File: src/rtl/axi3_burst_master.sv
// axi3_burst_master
//   Single-outstanding AXI3 master engine. Takes one burst command at a time
//   on a valid/ready port, issues an INCR burst of 1-16 beats on AR/R or
//   AW/W/B, streams write data in and read data out, and pulses a completion
//   status with the worst response seen during the command.
//
// Ports
//   clk, resetn                 clock, synchronous active-low reset
//   cmd_*                       command handshake: write flag, start address,
//                               len (beats-1), size (log2 bytes per beat)
//   wd_*                        write-data stream into the engine
//   rd_*                        read-data stream out of the engine
//   done_valid, done_resp       one-cycle completion pulse with worst response
//   ar*, r*, aw*, w*, b*        AXI3 read and write channels
module axi3_burst_master #(
  parameter int unsigned ID_W   = 4,
  parameter int unsigned ADDR_W = 32,
  parameter int unsigned DATA_W = 32,
  parameter int unsigned ID_VAL = 0
) (
  input  logic                clk,
  input  logic                resetn,
  // command port
  input  logic                cmd_valid,
  output logic                cmd_ready,
  input  logic                cmd_write,
  input  logic [ADDR_W-1:0]   cmd_addr,
  input  logic [3:0]          cmd_len,
  input  logic [2:0]          cmd_size,
  // write-data stream
  input  logic                wd_valid,
  output logic                wd_ready,
  input  logic [DATA_W-1:0]   wd_data,
  input  logic [DATA_W/8-1:0] wd_strb,
  // read-data stream
  output logic                rd_valid,
  input  logic                rd_ready,
  output logic [DATA_W-1:0]   rd_data,
  output logic                rd_last,
  // completion
  output logic                done_valid,
  output logic [1:0]          done_resp,
  // AXI3 read address
  output logic [ID_W-1:0]     arid,
  output logic [ADDR_W-1:0]   araddr,
  output logic [3:0]          arlen,
  output logic [2:0]          arsize,
  output logic [1:0]          arburst,
  output logic [1:0]          arlock,
  output logic [3:0]          arcache,
  output logic [2:0]          arprot,
  output logic                arvalid,
  input  logic                arready,
  // AXI3 read data
  input  logic [ID_W-1:0]     rid,
  input  logic [DATA_W-1:0]   rdata,
  input  logic [1:0]          rresp,
  input  logic                rlast,
  input  logic                rvalid,
  output logic                rready,
  // AXI3 write address
  output logic [ID_W-1:0]     awid,
  output logic [ADDR_W-1:0]   awaddr,
  output logic [3:0]          awlen,
  output logic [2:0]          awsize,
  output logic [1:0]          awburst,
  output logic [1:0]          awlock,
  output logic [3:0]          awcache,
  output logic [2:0]          awprot,
  output logic                awvalid,
  input  logic                awready,
  // AXI3 write data
  output logic [ID_W-1:0]     wid,
  output logic [DATA_W-1:0]   wdata,
  output logic [DATA_W/8-1:0] wstrb,
  output logic                wlast,
  output logic                wvalid,
  input  logic                wready,
  // AXI3 write response
  input  logic [ID_W-1:0]     bid,
  input  logic [1:0]          bresp,
  input  logic                bvalid,
  output logic                bready
);

  localparam int unsigned     STRB_W   = DATA_W / 8;
  localparam logic [2:0]      MAX_SIZE = 3'($clog2(STRB_W));
  localparam logic [ID_W-1:0] ID       = ID_W'(ID_VAL);
  localparam logic [1:0]      SLVERR   = 2'b10;

  typedef enum logic [2:0] {
    S_IDLE,
    S_AR,
    S_RD,
    S_AW,
    S_WD,
    S_WB,
    S_DONE
  } state_e;

  state_e            state_q;
  logic [ADDR_W-1:0] addr_q;
  logic [3:0]        len_q;
  logic [2:0]        size_q;
  logic [4:0]        cnt_q;
  logic [1:0]        resp_q;
  logic              cmd_ready_q;

  function automatic logic [1:0] worst(input logic [1:0] a, input logic [1:0] b);
    return (a > b) ? a : b;
  endfunction

  // Command screening: byte span of the burst against the 4KB page, and a
  // beat size wider than the data bus.
  logic [13:0] span;
  logic [13:0] end_addr;
  logic        cmd_bad;

  always_comb begin
    span     = 14'({1'b0, cmd_len} + 5'd1) << cmd_size;
    end_addr = {2'b00, cmd_addr[11:0]} + span;
    cmd_bad  = (end_addr > 14'd4096) || (cmd_size > MAX_SIZE);
  end

  // Response merging for the beat being accepted this cycle.
  logic [1:0] r_resp_d;
  logic [1:0] b_resp_d;
  logic [4:0] cnt_d;
  logic       len_hit;

  always_comb begin
    len_hit  = (cnt_q == {1'b0, len_q});
    r_resp_d = worst(resp_q, rresp);
    if (rid != ID) r_resp_d = worst(r_resp_d, SLVERR);
    // rlast arriving early or late means the slave miscounted the burst
    if (rlast && !len_hit) r_resp_d = worst(r_resp_d, SLVERR);
    b_resp_d = worst(resp_q, bresp);
    if (bid != ID) b_resp_d = worst(b_resp_d, SLVERR);
    // saturate so a runaway read burst cannot fold back onto len
    cnt_d = (cnt_q == 5'd31) ? cnt_q : cnt_q + 5'd1;
  end

  // Channel outputs decoded from the state register; R and W data paths are
  // zero-latency pass-throughs gated by the state.
  assign cmd_ready  = cmd_ready_q;

  assign arid       = ID;
  assign araddr     = addr_q;
  assign arlen      = len_q;
  assign arsize     = size_q;
  assign arburst    = 2'b01;
  assign arlock     = '0;
  assign arcache    = '0;
  assign arprot     = '0;
  assign arvalid    = (state_q == S_AR);

  assign rready     = (state_q == S_RD) && rd_ready;
  assign rd_valid   = (state_q == S_RD) && rvalid;
  assign rd_data    = rdata;
  assign rd_last    = (state_q == S_RD) && rlast;

  assign awid       = ID;
  assign awaddr     = addr_q;
  assign awlen      = len_q;
  assign awsize     = size_q;
  assign awburst    = 2'b01;
  assign awlock     = '0;
  assign awcache    = '0;
  assign awprot     = '0;
  assign awvalid    = (state_q == S_AW);

  assign wid        = ID;
  assign wdata      = wd_data;
  assign wstrb      = wd_strb;
  assign wvalid     = (state_q == S_WD) && wd_valid;
  assign wd_ready   = (state_q == S_WD) && wready;
  assign wlast      = (state_q == S_WD) && len_hit;

  assign bready     = (state_q == S_WB);

  assign done_valid = (state_q == S_DONE);
  assign done_resp  = (state_q == S_DONE) ? resp_q : '0;

  // cmd_ready is registered so that it stays low during reset and in DONE.
  always_ff @(posedge clk) begin
    if (!resetn) begin
      state_q     <= S_IDLE;
      addr_q      <= '0;
      len_q       <= '0;
      size_q      <= '0;
      cnt_q       <= '0;
      resp_q      <= '0;
      cmd_ready_q <= 1'b0;
    end else begin
      case (state_q)
        S_IDLE: begin
          cmd_ready_q <= 1'b1;
          if (cmd_valid && cmd_ready_q) begin
            addr_q      <= cmd_addr;
            len_q       <= cmd_len;
            size_q      <= cmd_size;
            cmd_ready_q <= 1'b0;
            if (cmd_bad) begin
              resp_q  <= SLVERR;
              state_q <= S_DONE;
            end else begin
              state_q <= cmd_write ? S_AW : S_AR;
            end
          end
        end
        S_AR: begin
          if (arready) state_q <= S_RD;
        end
        S_RD: begin
          if (rvalid && rd_ready) begin
            cnt_q  <= cnt_d;
            resp_q <= r_resp_d;
            if (rlast) state_q <= S_DONE;
          end
        end
        S_AW: begin
          if (awready) state_q <= S_WD;
        end
        S_WD: begin
          if (wd_valid && wready) begin
            cnt_q <= cnt_d;
            if (len_hit) state_q <= S_WB;
          end
        end
        S_WB: begin
          if (bvalid) begin
            resp_q  <= b_resp_d;
            state_q <= S_DONE;
          end
        end
        S_DONE: begin
          cnt_q       <= '0;
          resp_q      <= '0;
          cmd_ready_q <= 1'b1;
          state_q     <= S_IDLE;
        end
        default: state_q <= S_IDLE;
      endcase
    end
  end

endmodule

File: config.mk
export PLATFORM = asap7
export DESIGN_NAME = axi3_burst_master
export DESIGN_NICKNAME = d
export VERILOG_FILES = /design/src/rtl/axi3_burst_master.sv
export SDC_FILE = /design/constraint.sdc
export NUM_CORES = 1
export LEC_CHECK = 0
export BUFFER_PORTS_ARGS = -buffer_cell BUFx3_ASAP7_75t_R
export CAP_MARGIN = 25
export CORE_MARGIN = 1
export CORE_UTILIZATION = 51
export CORNER = WC
export CTS_CLUSTER_DIAMETER = 5
export DETAILED_ROUTE_END_ITERATION = 16
export PLACE_DENSITY = 0.89
export REMOVE_ABC_BUFFERS = 1
export SKIP_LAST_GASP = 1
export SLEW_MARGIN = 20
export SYNTH_ARGS = -nofsm -noshare
export SYNTH_HDL_FRONTEND = slang
export SYNTH_SLANG_ARGS = --single-unit
File: constraint.sdc
# times in ps, capacitances in fF
create_clock -name clk -period 1620 [get_ports clk]
set_input_delay 324 -clock clk [delete_from_list [all_inputs] [get_ports clk]]
set_output_delay 324 -clock clk [all_outputs]
set_load 1 [all_outputs]
==> out/results.ini, run 1 <==
[hold_path]
hold_end = resp_q[0]
hold_depth = 1
hp-start = resp_q[0]
hold_path_class = reg2reg

[sta]
maxSlewHeadroom = 0.468
max_freq_mhz = 1030
fin_ws_ps = 646
tightest_slew_ps = 170
finalSetupTns_ps = 0
timing.final.crit_share = 0.601
min_period_ps = 974
fin_hold_ws_ps = 112
drv_slew = 0
setup_violations = 0
skew_ps = 5.80
final_hold_viol_count = 0
rsz0062_at_grt = false

[power_and_ir_drop]
internal_power_mw = 0.0978
p_sw_frac = 0.348
p_switching_mw = 0.0528
leakage_nw = 1070
p_per_area_nw_per_um2 = 1980
p_seq_frac = 0.322
power.total_mw = 0.152
power_frac_comb = 0.543
power.share.clock = 0.135
ir_drop_uv = 520

[placement]
port_buffers = 153
dp_worst_setup_slack_ps = 559
place.gp.congestion = 0.550
dp_cells = 759
hpwl_mm = 1.61
place_area_um2 = 74.6

[floorplan]
die-area_um2 = 195
top_level_ports = 324
die_w_um = 14.0
rows = 44
initial_core_util = 0.516
fp.dieH_um = 14.0
core_area_um2 = 142

[route]
drt_iter0_drc = 126
m3_length_um = 634
viasPerCell = 7.16
firstDrtPassIters = 3
wl_m4_um = 305
drc = 0
drt-total-wl_mm = 1.94
drt-m2-wl_um = 522
drtAntennaViolNets = 0
wl_per_cell_um = 2.52
vias = 5504

[clock_network]
postCtsHoldBufs = 0
clockBufferDepth = 2
cts-root-buf = BUFx4
cts-resized-gates = 0
cts-buffers-inserted = 5
h-tree-depth = 2
worstSkewPairLatency_ps = 86
cts_setup_buffers = 0
cts_tree = done
clkTransAtPathRegs_ps = 44
clock_sinks = 50

[setup_path]
cp-start-kind = input pin
endpoint_kind = flip-flop
cp.required_ps = 1682
r2r_setup_slack_ps = 1016
crit_type = in2reg
worstReg2RegStart = state_q[0]
path_max_fanout = 21
timing.rr.end = araddr[22]
cp.arrival_ps = 1035
worst-r2r-cell-count = 8

[global_route]
grt_overflow = 0
grtUsageTotal = 0.115
grt_pass1_wl_mm = 2.74
grt_max_degree = 80
grt_pass1_vias = 5152

[synth]
synth_top_area_cell = BUFx2
yosys-top-cells-count = BUFx2 (205), INVx1 (74), DFFHQNx1 (50), NAND2x1 (50), OA211x2 (50)
yosysMostFrequentCell = BUFx2
synth_top_area_frac = 0.204
ys_ff_latch = 50
syn-cell-area_um2 = 73.2
yosysUniqueCellTypes = 40
ys.flop_type = DFFHQNx1
post_synth.cell_area_avg_um2 = 0.105
synth_cells = 699
ys_seq_area_frac = 0.199
async_reset_ff_frac = 0
ys_warn_count = 1
yosys-top-cells-area = BUFx2 (20%), DFFHQNx1 (20%), OA211x2 (8.0%)

[cells_and_area]
finalInstanceArea_um2 = 76.5
num-nets-final = 811
syn_to_final_growth_pct = 4.50
drive_gt1_frac = 0.470
fin_cells = 769
antenna_cells = 0
utilization = 0.539

[run_status]
status = completed

[run]
cap_violations = 0

power groups by stage:
stage	logic, mW	clock network (mW)	registers [mW]
floorplan	0.0566	0	0.0491
global placement	0.0803	0	0.0502
detailed placement	0.0808	0	0.0503
CTS	0.0811	0.0209	0.0489
global route	0.0863	0.0217	0.0495
finish	0.0823	0.0205	0.0489
per-layer routing:
layer,vias up,GRT usage,share of wire
M3,388,0.153,0.33
M7,-,0.0408,0.040
M5,52,0.122,0.17
M6,24,0.0363,0.031
M4,261,0.0735,0.16
M1,2093,-,-
M2,2686,0.192,0.27
area by class of cell:
type	instances	area, um2
Clock buffer	7	1.06
Sequential cell	50	14.6
Tie cell	34	1.49
Clock inverter	1	0.117
Multi-Input combinational cell	359	39.3
Timing Repair Buffer	156	14.1
Inverter	74	3.24
Fill cell	757	65.3
Tap cell	88	2.57
how the worst max path moves through the flow:
stage / endpoint / startpoint / depth (start not counted) / slack (ps)
6_report: resp_q[0] / cmd_size[0] / 13 / 646
4_1_cts: resp_q[0] / cmd_size[0] / 13 / 653
3_3_place_gp: resp_q[1] / cmd_size[0] / 13 / 569
5_1_grt: resp_q[0] / cmd_size[0] / 13 / 633
2_1_floorplan: resp_q[1] / cmd_len[2] / 12 / 661
3_5_place_dp: resp_q[0] / cmd_size[0] / 13 / 559
worst max-delay path, stage by stage:
cell and delay [ps]:
BUFx3 49, INVx1 73, AND2x2 55, AO221x1 79
AO21x1 53, XOR2x2 50, OA211x2 69, OR3x1 47
AO221x1 46, OR4x1 60, OA31x2 51, OA211x2 54
AOI211x1 22
state kept, by name (all words and copies together) (netlist names):
name       flops
cmd_ready      1
resp_q         2
arsize         3
arlen          4
cnt_q          5
state_q        3
araddr        32
cells by family after synthesis:
| logic type | share of synthesized area |
|---|---|
| buffers and inverters | 0.263 |
| and+or+nand+nor | 0.224 |
| AOI/OAI and AO/OA | 0.259 |
| DFF | 0.199 |
| xor gates and xnor gates | 0.0506 |
| adders and majority gates | 0.00359 |
| other | 0.00120 |
layout by cell type (no fill, tap or decap), types with 2 or more instances in the layout:
| cell type | count |
|---|---|
| BUFx4 | 5 |
| AND5x1 | 2 |
| AO22x1 | 2 |
| OA211x2 | 50 |
| NOR2x1 | 17 |
| AO221x1 | 4 |
| AND2x2 | 27 |
| XOR2x2 | 8 |
| OAI21x1 | 10 |
| OR3x1 | 21 |
| AO31x2 | 2 |
| OA21x2 | 27 |
| BUFx3 | 153 |
| XNOR2x2 | 14 |
| OR5x1 | 2 |
| NAND2x1 | 50 |
| AOI21x1 | 6 |
| AOI211x1 | 5 |
| TIELOx1 | 32 |
| INVx1 | 74 |
| TIEHIx1 | 2 |
| OR4x1 | 13 |
| MAJx2 | 2 |
| BUFx16f | 2 |
| OA22x2 | 5 |
| AO21x1 | 22 |
| AOI22x1 | 2 |
| OA31x2 | 7 |
| OR2x2 | 8 |
| AND3x1 | 30 |
| AO32x1 | 5 |
| AO211x2 | 4 |
| DFFHQNx1 | 50 |
| AND4x1 | 9 |
No activity file was read; power rests on OpenSTA's default activity.
==> inputs of run 2 (changes only) <==
--- a/config.mk
+++ b/config.mk
@@ -8,11 +8,11 @@
 export BUFFER_PORTS_ARGS = -buffer_cell BUFx3_ASAP7_75t_R
 export CAP_MARGIN = 25
 export CORE_MARGIN = 1
-export CORE_UTILIZATION = 51
+export CORE_UTILIZATION = 47
 export CORNER = WC
 export CTS_CLUSTER_DIAMETER = 5
 export DETAILED_ROUTE_END_ITERATION = 16
-export PLACE_DENSITY = 0.89
+export PLACE_DENSITY = 0.83
 export REMOVE_ABC_BUFFERS = 1
 export SKIP_LAST_GASP = 1
 export SLEW_MARGIN = 20
==> constraint.sdc (replaced) <==
# times in ps, capacitances in fF
create_clock -name clk -period 928 [get_ports clk]
set_input_delay 185.6 -clock clk [delete_from_list [all_inputs] [get_ports clk]]
set_output_delay 185.6 -clock clk [all_outputs]
set_load 1 [all_outputs]
==> run 2 against run 1 <==
  * Sequential share of layout area fell by 0.15 points
  * Clock power rose by 77%
  * Total power rose by 74%
  * Via count rose by 0.67%
  * Wire length rose by 1.3%
  * Clock skew rose by 1.8 ps
  * Hold slack improved by 0.85 ps
  * Critical endpoint is now resp_q[1]
==> out/results.ini, run 2 (synthesized netlist as in run 1, its figures left out) <==
[route]
viasPerCell = 7.15  ; -0.11%
drt_iter0_drc = 158  ; +25%
m3_length_um = 634  ; unchanged
wl_per_cell_um = 2.53  ; +0.51%
drt-m2-wl_um = 550  ; +5.4%
wl_m4_um = 323  ; +5.9%
drc = 0  ; unchanged
vias = 5541  ; +0.67%
firstDrtPassIters = 4  ; +1
drtAntennaViolNets = 0  ; unchanged
drt-total-wl_mm = 1.96  ; +1.3%

[clock_network]
cts-resized-gates = 0  ; unchanged
clkTransAtPathRegs_ps = 45  ; about the same
clock_sinks = 50  ; unchanged
cts-root-buf = BUFx4
worstSkewPairLatency_ps = 91  ; +5 ps
cts-buffers-inserted = 5  ; unchanged
clockBufferDepth = 2  ; unchanged
postCtsHoldBufs = 0  ; unchanged
cts_tree = done
h-tree-depth = 2  ; unchanged
cts_setup_buffers = 0  ; unchanged

[power_and_ir_drop]
power.share.clock = 0.137  ; +0.002
power.total_mw = 0.265  ; +74%
ir_drop_uv = 1140  ; +120%
power_frac_comb = 0.541  ; -0.002
p_switching_mw = 0.0935  ; +77%
p_seq_frac = 0.322  ; about the same
leakage_nw = 1080  ; +0.51%
p_per_area_nw_per_um2 = 3430  ; +73%
internal_power_mw = 0.170  ; +74%
p_sw_frac = 0.353  ; +0.00504

[run]
cap_violations = 0  ; unchanged

[global_route]
grtUsagem3 = 0.141  ; -0.0111
grt_use_m2 = 0.188  ; -0.00409
use_m4 = 0.0720  ; -0.00148
grtUsageTotal = 0.108  ; -0.00657
grt_pass1_wl_mm = 2.76  ; +0.58%
grt_pass1_vias = 5039  ; -2.2%
top_usage_layer = M2
grt_overflow = 0  ; unchanged
grt_max_degree = 80  ; unchanged

[floorplan]
core_area_um2 = 151  ; +6.4%
die_w_um = 14.5  ; +3.6%
fp.dieH_um = 14.5  ; +3.6%
top_level_ports = 324  ; unchanged
rows = 45  ; +2.3%
die-area_um2 = 210  ; +7.3%
initial_core_util = 0.485  ; -0.0312

[cells_and_area]
largest_reg_flops = 32  ; unchanged
fin_cells = 775  ; +0.78%
mostFrequentLayoutCell = BUFx3
nFillCells = 839  ; +11%
drive_gt1_frac = 0.473  ; +0.00310
num-nets-final = 815  ; +0.49%
antenna_cells = 0  ; unchanged
syn_to_final_growth_pct = 5.34
final_cell_mix = BUFx3 (153), INVx1 (74), NAND2x1 (50), OA211x2 (50), DFFHQNx1 (50)

[placement]
place.gp.congestion = 0.562  ; +2.2%
port_buffers = 153  ; unchanged
dp_cells = 765  ; +0.79%
dp_worst_setup_slack_ps = 48.2  ; -511 ps
hpwl_mm = 1.63  ; +0.74%

[setup_path]
endpoint_kind = flip-flop
cpMaxStageDelayCell = AND3x2
cp-start-kind = input pin
path_buf_inv = 1  ; -1
cp.arrival_ps = 855  ; -181 ps
cp.required_ps = 993  ; -689 ps
crit_type = in2reg
r2r_setup_slack_ps = 355  ; -661 ps
path_delay_family = compound AO/OA/AOI/OAI gates
path_max_fanout = 16  ; -24%
path_cells = BUFx3 > AND3x2 > XNOR2x1 > AO221x1 > AO21x1 > XOR2x2 > OA211x2 > OR3x1 > AO221x1 > OR4x1 > OA31x2 > OA211x2 > AOI211x1
cpPeakStageDelay_ps = 73  ; -5 ps

[sta]
min_period_ps = 790
final_hold_viol_count = 0  ; unchanged
fin_ws_ps = 138  ; -508 ps
skew_ps = 7.59  ; +1.79 ps
drv_slew = 0  ; unchanged
rsz0062_at_grt = false
timing.final.crit_share = 0.851
tightest_slew_ps = 172  ; +1.59 ps
finalSetupTns_ps = 0  ; unchanged
setup_violations = 0  ; unchanged
max_freq_mhz = 1270
maxSlewHeadroom = 0.463  ; -0.00496

[hold_path]
hold_path_class = reg2reg

[run_status]
status = completed

-- run 2: changes by cell type in the layout (fill, tap and decap cells not counted), sizes merged --
cell and change:
BUF +3, CKINVDC +1
-- run 2: power by group through the flow --
| stage | registers (mW) | clock network (mW) | logic, mW |
|---|---|---|---|
| after CTS | 0.0852 | 0.0366 | 0.141 |
| after floorplan | 0.0856 | 0 | 0.0984 |
| after detailed placement | 0.0876 | 0 | 0.141 |
| after global routing | 0.0861 | 0.0383 | 0.150 |
| after global placement | 0.0876 | 0 | 0.140 |
| final | 0.0853 | 0.0362 | 0.143 |
-- run 2: path summary, 6_finish.rpt --
| kind | startpoint | cells after the start | end |
|---|---|---|---|
| max | cmd_len[0] | 13 | resp_q[1] |
| min | resp_q[0] | 1 | resp_q[0] |
| max reg2reg | state_q[0] | 8 | araddr[16] |
| min reg2reg | resp_q[0] | 1 | resp_q[0] |
-- run 2: routing by layer --
metal	share of wire	vias to the layer above
M4	0.16	231
M2	0.28	2734
M5	0.16	54
M7	0.034	-
M6	0.032	18
M3	0.32	403
M1	-	2101
-- run 2: layout make-up --
cell class / count / area, um2 / area share
tap: 90 / 2.62 / 0.0341
multi-input combinational: 359 / 39.3 / 0.509
sequential: 50 / 14.6 / 0.189
tie: 34 / 1.49 / 0.0193
inverter: 74 / 3.24 / 0.0420
clock buffer: 6 / 0.948 / 0.0123
clock inverter: 2 / 0.423 / 0.00549
timing repair buffer: 160 / 14.5 / 0.188
-- run 2: stage by stage --
step | instance area [um2] | utilization | hold WS (ps)
final | 77.1 | 0.511 | 113
after global routing | 77.1 | 0.511 | 119
after CTS | 76.4 | 0.506 | 112
after detailed placement | 75.1 | 0.497 | 113
after global placement | 75.1 | 0.497 | 110
after floorplan | 58.6 | - | 101
